<file path="config.mk">
export PLATFORM = ihp-sg13g2
export DESIGN_NAME = commit_trace_buffer_flat
export DESIGN_NICKNAME = d
export VERILOG_FILES = /design/src/rtl/commit_trace_buffer_if.sv /design/src/rtl/commit_trace_buffer.sv /design/src/flat_wrapper.sv
export SDC_FILE = /design/constraint.sdc
export NUM_CORES = 2
export LEC_CHECK = 0
export CAP_MARGIN = 25
export CELL_PAD_IN_SITES_DETAIL_PLACEMENT = 0
export CELL_PAD_IN_SITES_GLOBAL_PLACEMENT = 1
export CORE_UTILIZATION = 50
export DETAILED_ROUTE_END_ITERATION = 7
export DONT_BUFFER_PORTS = 1
export MAX_ROUTING_LAYER = Metal4
export PLACE_DENSITY_LB_ADDON = 0.1
export SYNTH_ARGS = -nofsm -noshare
export SYNTH_HDL_FRONTEND = slang
export SYNTH_SLANG_ARGS = --single-unit
</file>
<file path="constraint.sdc">
create_clock -name clk -period 2.1 [get_ports clk]
set_clock_uncertainty 0.2 [all_clocks]
set_input_delay 0.315 -clock clk [delete_from_list [all_inputs] [get_ports clk]]
set_output_delay 0.315 -clock clk [all_outputs]
set_load 0.03 [all_outputs]
</file>
<file path="src/rtl/commit_trace_buffer_if.sv">
// Commit-capture and drain port bundle for commit_trace_buffer.
// The master drives commits, control and pops; the slave is the buffer.
interface commit_trace_buffer_if #(
  parameter int DATA_W  = 32,
  parameter int RD_W    = 4,
  parameter int DEPTH   = 16,
  parameter int STAMP_W = 16,
  parameter int OVF_W   = 16
);
  localparam int CNT_W = $clog2(DEPTH) + 1;

  logic              commit_valid;
  logic [DATA_W-1:0] commit_pc;
  logic [DATA_W-1:0] commit_instr;
  logic [DATA_W-1:0] commit_data;
  logic [RD_W-1:0]   commit_rd;
  logic              commit_wb;
  logic              arm;
  logic              mode;
  logic [DATA_W-1:0] trig_pc;
  logic [CNT_W-1:0]  post_count;
  logic              pop;

  logic               out_valid;
  logic [STAMP_W-1:0] out_stamp;
  logic [DATA_W-1:0]  out_pc;
  logic [DATA_W-1:0]  out_instr;
  logic [DATA_W-1:0]  out_data;
  logic [RD_W-1:0]    out_rd;
  logic               out_wb;
  logic [CNT_W-1:0]   count;
  logic [OVF_W-1:0]   overflow_cnt;
  logic [1:0]         state;
  logic               triggered;

  modport master (
    output commit_valid, commit_pc, commit_instr, commit_data, commit_rd, commit_wb,
    output arm, mode, trig_pc, post_count, pop,
    input  out_valid, out_stamp, out_pc, out_instr, out_data, out_rd, out_wb,
    input  count, overflow_cnt, state, triggered
  );

  modport slave (
    input  commit_valid, commit_pc, commit_instr, commit_data, commit_rd, commit_wb,
    input  arm, mode, trig_pc, post_count, pop,
    output out_valid, out_stamp, out_pc, out_instr, out_data, out_rd, out_wb,
    output count, overflow_cnt, state, triggered
  );
endinterface

</file>
<file path="src/rtl/commit_trace_buffer.sv">
// Retirement trace buffer: captures committed instructions into a FWFT queue,
// either stop-when-full (FIFO mode) or circular with a PC trigger and post-count.
module commit_trace_buffer #(
  parameter int DATA_W  = 32,
  parameter int RD_W    = 4,
  parameter int DEPTH   = 16,
  parameter int STAMP_W = 16,
  parameter int OVF_W   = 16
) (
  input logic                  clk,
  input logic                  reset,
  commit_trace_buffer_if.slave bus
);
  localparam int PTR_W = $clog2(DEPTH);
  localparam int CNT_W = PTR_W + 1;
  localparam int ENT_W = STAMP_W + 3 * DATA_W + RD_W + 1;

  typedef enum logic [1:0] {IDLE = 2'd0, RUN = 2'd1, POST = 2'd2, FROZEN = 2'd3} state_t;

  state_t             state_q, state_d;
  logic [PTR_W-1:0]   head_q, head_d, tail_q, tail_d;
  logic [CNT_W-1:0]   count_q, count_d;
  logic [CNT_W-1:0]   post_q, post_d, left_q, left_d;
  logic [OVF_W-1:0]   ovf_q, ovf_d;
  logic               trig_q, trig_d, mode_q, mode_d;
  logic [DATA_W-1:0]  trig_pc_q, trig_pc_d;
  logic [STAMP_W-1:0] stamp_q;
  logic [ENT_W-1:0]   mem_q [DEPTH];
  logic [ENT_W-1:0]   head_ent;

  logic capture_en, full, pop_eff, take, push, overwrite, drop, trig_hit;
  logic [CNT_W-1:0] post_clamped;

  // FSM state register
  always_ff @(posedge clk or negedge reset) begin
    if (!reset) state_q <= IDLE;
    else        state_q <= state_d;
  end

  // FSM next-state
  always_comb begin
    state_d = state_q;
    if (bus.arm) begin
      state_d = RUN;
    end else begin
      case (state_q)
        RUN:     if (trig_hit) state_d = (post_q == '0) ? FROZEN : POST;
        POST:    if (push && left_q == CNT_W'(1)) state_d = FROZEN;
        default: state_d = state_q;
      endcase
    end
  end

  // FSM outputs
  always_comb begin
    capture_en = (state_q == RUN) || (state_q == POST);
  end

  always_comb begin
    full         = (count_q == CNT_W'(DEPTH));
    pop_eff      = bus.pop && (count_q != '0);
    take         = capture_en && bus.commit_valid && !bus.arm;
    // Trigger mode always stores; FIFO mode needs room or a simultaneous pop.
    push         = take && (mode_q || !full || pop_eff);
    drop         = take && !push;
    overwrite    = push && full && !pop_eff;
    trig_hit     = take && mode_q && (state_q == RUN) && (bus.commit_pc == trig_pc_q);
    post_clamped = (bus.post_count > CNT_W'(DEPTH - 1)) ? CNT_W'(DEPTH - 1) : bus.post_count;
  end

  always_comb begin
    head_d    = head_q;
    tail_d    = tail_q;
    count_d   = count_q;
    ovf_d     = ovf_q;
    trig_d    = trig_q;
    mode_d    = mode_q;
    trig_pc_d = trig_pc_q;
    post_d    = post_q;
    left_d    = left_q;
    if (bus.arm) begin
      head_d    = '0;
      tail_d    = '0;
      count_d   = '0;
      ovf_d     = '0;
      trig_d    = 1'b0;
      mode_d    = bus.mode;
      trig_pc_d = bus.trig_pc;
      post_d    = post_clamped;
    end else begin
      if (push) tail_d = tail_q + PTR_W'(1);
      if (pop_eff || overwrite) head_d = head_q + PTR_W'(1);
      if (push && !pop_eff && !full) count_d = count_q + CNT_W'(1);
      else if (pop_eff && !push)     count_d = count_q - CNT_W'(1);
      if (drop && ovf_q != {OVF_W{1'b1}}) ovf_d = ovf_q + OVF_W'(1);
      if (trig_hit) begin
        trig_d = 1'b1;
        left_d = post_q;
      end else if (state_q == POST && push) begin
        left_d = left_q - CNT_W'(1);
      end
    end
  end

  always_ff @(posedge clk or negedge reset) begin
    if (!reset) begin
      head_q    <= '0;
      tail_q    <= '0;
      count_q   <= '0;
      ovf_q     <= '0;
      trig_q    <= 1'b0;
      mode_q    <= 1'b0;
      trig_pc_q <= '0;
      post_q    <= '0;
      left_q    <= '0;
      stamp_q   <= '0;
    end else begin
      head_q    <= head_d;
      tail_q    <= tail_d;
      count_q   <= count_d;
      ovf_q     <= ovf_d;
      trig_q    <= trig_d;
      mode_q    <= mode_d;
      trig_pc_q <= trig_pc_d;
      post_q    <= post_d;
      left_q    <= left_d;
      stamp_q   <= stamp_q + STAMP_W'(1);
    end
  end

  always_ff @(posedge clk) begin
    if (push) begin
      mem_q[tail_q] <= {stamp_q, bus.commit_pc, bus.commit_instr, bus.commit_data,
                        bus.commit_rd, bus.commit_wb};
    end
  end

  // Gate the head so every out_* reads zero while empty, including after reset.
  assign head_ent      = bus.out_valid ? mem_q[head_q] : '0;
  assign bus.out_valid = (count_q != '0);
  assign {bus.out_stamp, bus.out_pc, bus.out_instr, bus.out_data, bus.out_rd, bus.out_wb} = head_ent;
  assign bus.count        = count_q;
  assign bus.overflow_cnt = ovf_q;
  assign bus.state        = state_q;
  assign bus.triggered    = trig_q;
endmodule

</file>
<file path="src/flat_wrapper.sv">
// flat-port wrapper written by rule: the top's interface ports become plain ports
module commit_trace_buffer_flat 
#(
  parameter int DATA_W  = 32,
  parameter int RD_W    = 4,
  parameter int DEPTH   = 16,
  parameter int STAMP_W = 16,
  parameter int OVF_W   = 16
)
  (clk, reset, bus_commit_valid, bus_commit_pc, bus_commit_instr, bus_commit_data, bus_commit_rd, bus_commit_wb, bus_arm, bus_mode, bus_trig_pc, bus_post_count, bus_pop, bus_out_valid, bus_out_stamp, bus_out_pc, bus_out_instr, bus_out_data, bus_out_rd, bus_out_wb, bus_count, bus_overflow_cnt, bus_state, bus_triggered);
  commit_trace_buffer_if #(.DATA_W(DATA_W), .RD_W(RD_W), .DEPTH(DEPTH), .STAMP_W(STAMP_W), .OVF_W(OVF_W)) bus_i ();
  input logic clk;
  input logic reset;
  input wire logic [$bits(bus_i.commit_valid)-1:0] bus_commit_valid;
  input wire logic [$bits(bus_i.commit_pc)-1:0] bus_commit_pc;
  input wire logic [$bits(bus_i.commit_instr)-1:0] bus_commit_instr;
  input wire logic [$bits(bus_i.commit_data)-1:0] bus_commit_data;
  input wire logic [$bits(bus_i.commit_rd)-1:0] bus_commit_rd;
  input wire logic [$bits(bus_i.commit_wb)-1:0] bus_commit_wb;
  input wire logic [$bits(bus_i.arm)-1:0] bus_arm;
  input wire logic [$bits(bus_i.mode)-1:0] bus_mode;
  input wire logic [$bits(bus_i.trig_pc)-1:0] bus_trig_pc;
  input wire logic [$bits(bus_i.post_count)-1:0] bus_post_count;
  input wire logic [$bits(bus_i.pop)-1:0] bus_pop;
  output wire logic [$bits(bus_i.out_valid)-1:0] bus_out_valid;
  output wire logic [$bits(bus_i.out_stamp)-1:0] bus_out_stamp;
  output wire logic [$bits(bus_i.out_pc)-1:0] bus_out_pc;
  output wire logic [$bits(bus_i.out_instr)-1:0] bus_out_instr;
  output wire logic [$bits(bus_i.out_data)-1:0] bus_out_data;
  output wire logic [$bits(bus_i.out_rd)-1:0] bus_out_rd;
  output wire logic [$bits(bus_i.out_wb)-1:0] bus_out_wb;
  output wire logic [$bits(bus_i.count)-1:0] bus_count;
  output wire logic [$bits(bus_i.overflow_cnt)-1:0] bus_overflow_cnt;
  output wire logic [$bits(bus_i.state)-1:0] bus_state;
  output wire logic [$bits(bus_i.triggered)-1:0] bus_triggered;
  assign bus_i.commit_valid = bus_commit_valid;
  assign bus_i.commit_pc = bus_commit_pc;
  assign bus_i.commit_instr = bus_commit_instr;
  assign bus_i.commit_data = bus_commit_data;
  assign bus_i.commit_rd = bus_commit_rd;
  assign bus_i.commit_wb = bus_commit_wb;
  assign bus_i.arm = bus_arm;
  assign bus_i.mode = bus_mode;
  assign bus_i.trig_pc = bus_trig_pc;
  assign bus_i.post_count = bus_post_count;
  assign bus_i.pop = bus_pop;
  assign bus_out_valid = bus_i.out_valid;
  assign bus_out_stamp = bus_i.out_stamp;
  assign bus_out_pc = bus_i.out_pc;
  assign bus_out_instr = bus_i.out_instr;
  assign bus_out_data = bus_i.out_data;
  assign bus_out_rd = bus_i.out_rd;
  assign bus_out_wb = bus_i.out_wb;
  assign bus_count = bus_i.count;
  assign bus_overflow_cnt = bus_i.overflow_cnt;
  assign bus_state = bus_i.state;
  assign bus_triggered = bus_i.triggered;
  commit_trace_buffer #(.DATA_W(DATA_W), .RD_W(RD_W), .DEPTH(DEPTH), .STAMP_W(STAMP_W), .OVF_W(OVF_W)) u_core (.clk(clk), .reset(reset), .bus(bus_i));
endmodule
</file>
Yosys cells after proc, flatten, opt, wreduce, memory -nomap -nowiden

Memories as Yosys holds them, arrays and structs flattened.
Index checks and enable logic that the tools add are counted.

ROM bits: 0
Word-level logic and storage cells: 86
Register bits after elaboration: 91
Bits in writable memories: 1872
Bits of input ports: 144
Output and inout port bits: 142
Bits in latches: 0
Memories kept: 1

Bitwise logic cells: 1
Shifts and indexed selects: 0
$lt $le $gt $ge: 1
Multiplexer cells: 22
Add/subtract/negate cells: 7
$mul: 0
Div/mod/pow operators: 0
Eq/ne operators: 8
Reduce and logical (&&, ||, !) cells: 35

Memory list:

| memory       | words | bits a word | rd ports | clocked after memory_dff | write ports | line                      | text |
|---|---|---|---|---|---|---|---|
| u_core.mem_q | 16    | 117         | 1        | 0                        | 1           | commit_trace_buffer.sv:28 | `logic [ENT_W-1:0] mem_q [DEPTH];` |

Operators by type and width:

| operator                | number |
|---|---|
| $mux W117               | 1 |
| $add A16 B1 Y16 const B | 2 |
| $eq A32 B32 Y1          | 1 |
| $mux W16                | 2 |
| $mux W5                 | 6 |
| $logic_and A1 B1 Y1     | 16 |
| $mux W4                 | 4 |
| $ne A16 B16 Y1 const B  | 1 |
| $reduce_bool A2 Y1      | 5 |
| $sub A5 B1 Y5 const B   | 2 |
| $add A4 B1 Y4 const B   | 2 |
| $mux W2                 | 3 |
| $ne A3 B2 Y1 const B    | 2 |
| $reduce_bool A3 Y1      | 2 |
| $add A5 B1 Y5 const B   | 1 |
| $eq A5 B1 Y1 const B    | 1 |
| $eq A5 B5 Y1 const B    | 1 |
| $gt A5 B4 Y1 const B    | 1 |
| $logic_not A5 Y1        | 1 |
| $mux W1                 | 5 |
| $reduce_bool A5 Y1      | 1 |
| $logic_not A1 Y1        | 4 |
| $logic_or A1 B1 Y1      | 4 |
| $pmux W2 S2             | 1 |
| other kinds (5)         | 5 |

Logic depth before layout (Yosys ltp)

Word-level depth: 10
Depth in mapped cells: 14
Mapped depth without buffers: 6

Worst setup path before layout

No wires, ideal clock.

Path kind: register to register
Start point: register u_core.count_q[1] (netlist: u_core.bus.count[1])
End point: memory u_core.mem_q[14][70] in the netlist's numbering
Buffers on the path: 8
Data required time: 1.778 ns
Library setup time: 0.122 ns
Period minus slack after synthesis: 2.017 ns
Path slack: 0.083 ns
Data arrival time: 1.695 ns
Cell stages (with the launch flop): 15
Cell sequence: dfrbpq_1 > buf_16 > or4_1 > buf_4 > or3_1 > buf_4 > and2_2 > buf_8 > and3_2 > buf_8 > nand3_1 > buf_4 > buf_16 > buf_16 > mux2_1

Cells in the longest elaborated chain, start to end: 7
Elaborated cells between the ends (all ways): 9
Those cells by class: eq/ne (1); mux (2); reduce/logical (6)

RTL lines:

| element                           | line                       | text |
|---|---|---|
| from (decl)                       | commit_trace_buffer.sv:22  | `logic [CNT_W-1:0] count_q, count_d;` |
| from (signal assigned)            | commit_trace_buffer.sv:120 | `count_q <= count_d;` |
| $eq A5 B5 Y1                      | commit_trace_buffer.sv:60  | `full = (count_q == CNT_W'(DEPTH));` |
| $logic_not A1 Y1                  | commit_trace_buffer.sv:64  | `push = take && (mode_q \|\| !full \|\| pop_eff);` |
| $logic_or A1 B1 Y1                | commit_trace_buffer.sv:64  |  |
| $logic_or A1 B1 Y1 (*)            | commit_trace_buffer.sv:64  |  |
| $logic_and A1 B1 Y1 (*)           | commit_trace_buffer.sv:64  |  |
| $mux W1 (*)                       | commit_trace_buffer.sv:132 | `if (push) begin` |
| $mux W1 (implied by the code) (*) | commit_trace_buffer.sv:133 | `mem_q[tail_q] <= {stamp_q, bus.commit_pc, bus.commit_instr, bus.commit_data,` |
| to (decl)                         | commit_trace_buffer.sv:28  |  |

Every way passes the cells marked *; elsewhere a longest branch is shown, timed or not.

Final worst setup path

Start point: register u_core.head_q[0]
End point: output bus_out_stamp[6]

Cells in the longest elaborated chain, start to end: 2

RTL lines:

| element                | line                       | text |
|---|---|---|
| from (decl)            | commit_trace_buffer.sv:21  | `logic [PTR_W-1:0] head_q, head_d, tail_q, tail_d;` |
| from (signal assigned) | commit_trace_buffer.sv:107 | `head_q <= '0;` |
| from (signal assigned) | commit_trace_buffer.sv:118 | `head_q <= head_d;` |
| $mem_v2 Z16 W117       | n/a                        |  |
| $mux W117              | commit_trace_buffer.sv:139 | `assign head_ent = bus.out_valid ? mem_q[head_q] : '0;` |
| to (decl)              | flat_wrapper.sv:26         | `output wire logic [$bits(bus_i.out_stamp)-1:0] bus_out_stamp;` |

Every way passes these cells.

==> summary.txt <==
Layout
  – Area of the multi-input gates: 61300 µm²
  – Share of cells above drive strength 1: 0.126
  – Synthesis-to-layout area growth: 22.8%
  – Register Area: 96100 µm²
  – Layout fillers: 14900
  – Layout Nets: 8436
  – Design Area, Final: 205000 µm²

Clock network
  – Worst-skew pair later-pin latency: 0.45 ns
  – CTS tree: done
  – CTS HTree Levels: 6
  – Clk sinks: 1962
  – Clk slew on worst S/H paths: 0.03 ns
  – CTS buffer count: 327
  – CTS max path bufs: 4
  – Clk root buf: buf_16

Synthesis
  – Seq/Total Area, Yosys: 0.576
  – Mean area per synthesized cell: 30.1 µm²
  – Top cells by area, synth: dfrbpq_1, mux2_1, mux4_1, buf_8, buf_1
  – Leading area contributor after synthesis: dfrbpq_1
  – Top cells by count, synth: dfrbpq_1, mux2_1, mux4_1
  – Share of Yosys cell area claimed by the top area cell type: 0.576
  – Ys flop type: dfrbpq_1
  – Post-Syn Instances: 5537
  – Count leader, synth: dfrbpq_1
  – Synth warn: 1
  – Synthesized area: 167000 µm²
  – Number of synthesized register bits: 1962
  – Synth unique cells: 37

Place
  – DP Wirelength: 228000 µm
  – IO buf count: 0
  – Pre-CTS setup slack: -0.116 ns
  – Gp weighted congestion: 0.586
  – Post-place instance area: 181000 µm²

Die
  – Core area: 331000 µm²
  – Chip height: 613 µm
  – N_taps: 0
  – Die footprint: 375000 µm²
  – Starting Density: 0.503
  – Die X: 613 µm
  – Rows: 152
  – Ports: 286

STA
  – Slew HR: 0.810
  – Hold Violations, Final: 81
  – Final setup violation count: 117
  – F_max: 438 MHz
  – Crit share post-route: 1.09
  – Hold_ws: -0.145 ns
  – Max-fanout violation count: 1
  – Max Slew Vio Count: 0
  – Final worst path period need: 2.28 ns
  – Min setup slack post-route: -0.182 ns
  – Worst Max-Slew Pin Slew: 0.475 ns
  – Setup TNS: -10.81 ns
  – RSZ-0062 raised after global routing: yes

Pwr
  – Worst ir drop on vdd: 0.00803 V
  – Lkg Pwr: 9650 nW
  – Power Dens Cells: 552 nW/µm²

Worst setup path
  – Buf/Inv on CP: 5
  – CP cell instances: buf_16 > buf_16 > buf_16 > buf_16 > buf_16 > mux4_1 > mux4_1 > and2_2
  – WP data arrival: 1.77 ns
  – CP max stage cell: mux4_1
  – R2R Path End: u_core.mem_q[2][92]$_DFFE_PP_
  – Reg2reg start: u_core.bus.count[1]$_DFFE_PN0P_
  – Reg2reg setup slack: 0.12 ns
  – Startpoint types: register
  – Worst-path maximum fanout: 8
  – R2R depth: 9
  – Crit Path Class: reg2out
  – Crit end category: output pin
  – WP data required: 1.58 ns
  – Cell family with most CP delay: multiplexers
  – CP most frequent cell: buf_16
  – Worst path max stage delay: 0.28 ns

Global route
  – Initial antenna violation count: 9
  – Total GRT Usage: 0.145
  – Final global-route overflow total: 0
  – Largest net degree at the start of global routing: 83
  – First-pass GRT wire length: 460000 µm
  – Vias in the first global route: 55200

Worst hold path
  – Worst hold path class: in2async

Run status
  – Failing checks: negative hold slack, max-fanout violations, negative setup slack
  – Status: finished with violations

Route
  – WL/cell: 38.9 µm
  – Residual DRC count: 0
  – Vias per cell: 6.03
  – First DRT Iteration DRCs: 1952
  – Via count: 50100
  – Antenna-violating nets left: 0
  – Routed WL: 323000 µm
  – DRT Pass-1 Iters: 5

Flow run
  – Max cap viols: 0
==> layout make-up <==
| type | instances | share of cell area |
|---|---|---|
| tie | 1872 | 0.0663 |
| timing repair buffer | 1214 | 0.0895 |
| clock buffer | 338 | 0.0749 |
| inverter | 21 | 0.000558 |
| multi-input combinational | 2894 | 0.299 |
| sequential | 1962 | 0.469 |
| antenna | 7 | 0.000186 |
==> sequential cells by signal, summed over array words and instances, names as in the netlist <==
signal,cells
u_core.bus.count,5
u_core.bus.state,2
u_core.mode_q,1
u_core.bus.triggered,1
u_core.mem_q,1872
u_core.bus.overflow_cnt,16
u_core.stamp_q,16
u_core.post_q,4
u_core.tail_q,4
u_core.trig_pc_q,32
u_core.left_q,5
u_core.head_q,4
==> cells by family (layout without fill, tap and decap cells) <==
logic type	count (synthesis)	in the layout	share of synthesized area
AOI/OAI and AO/OA	50	50	0.00285
other	1	1879	0.0000435
and+or+nand+nor	282	282	0.0158
DFF	1962	1962	0.576
muxes	2500	2500	0.342
xor gates and xnor gates	62	62	0.00539
buffers and inverters	680	1573	0.0578
==> cell usage in the layout, fill, tap and decap left out, drive strengths merged <==
cell type	n
antennanp	7
xnor2	45
nand4	19
nand2	35
buf	1374
a221oi	1
or4	3
nand2b	6
nor4	10
mux2	1915
nand3	23
nor2b	5
mux4	585
a22oi	3
o21ai	28
or2	3
nor3	14
or3	5
and3	3
and2	124
a21oi	15
a21o	3
dlygate4sd3	178
xor2	17
tiehi	1872
nor2	27
inv	21
dfrbpq	1962
and4	5
==> per-stage QoR <==
step | cells | hold slack (ns) | utilization | power, mW
final | 8308 | -0.145 | 0.618 | 113
after global routing | 8307 | 0.00499 | 0.618 | 116
after CTS | 8027 | 0.00746 | 0.607 | 112
after detailed placement | 7499 | 0.100 | 0.546 | 75.2
after global placement | 7498 | 0.0981 | 0.546 | 75.1
after floorplan | 7408 | 0.0891 | - | 71.2
==> per-layer routing <==
layer	track usage	wire, µm	vias to the layer above
Metal5	-	0	-
Metal4	0.00227	3220	0
Metal3	0.175	146000	297
Metal2	0.250	174000	23400
Metal1	-	-	26300
==> timing repair <==
item	CTS	global route
gates resized for setup	299	141
pin swaps	75	31
hold endpoints to repair	1693	2
setup endpoints to repair	126	1964
setup buffers	12	51
hold buffers	178	1
==> how the worst max path moves through the flow <==
stage / from / end / slack, ns / cells past startpoint
floorplan: u_core.bus.count[1]$_DFFE_PN0P_ / u_core.mem_q[14][70]$_DFFE_PP_ / 0.08 / 14
global placement: u_core.head_q[0]$_DFFE_PN0P_ / bus_out_data[0] / 0.008 / 7
detailed placement: bus_pop / u_core.mem_q[14][44]$_DFFE_PP_ / -0.12 / 10
CTS: u_core.head_q[0]$_DFFE_PN0P_ / bus_out_data[0] / -0.34 / 7
global route: u_core.head_q[0]$_DFFE_PN0P_ / bus_out_data[0] / -0.39 / 7
finish: u_core.head_q[0]$_DFFE_PN0P_ / bus_out_stamp[6] / -0.18 / 8
==> power by group <==
group          switching (mW)  total (mW)  internal (mW)
clock network            11.7        35.2           23.4
registers                1.02        55.5           54.5
logic                    8.22        22.5           14.2
Note: power is estimated with default switching activity, not from simulation.
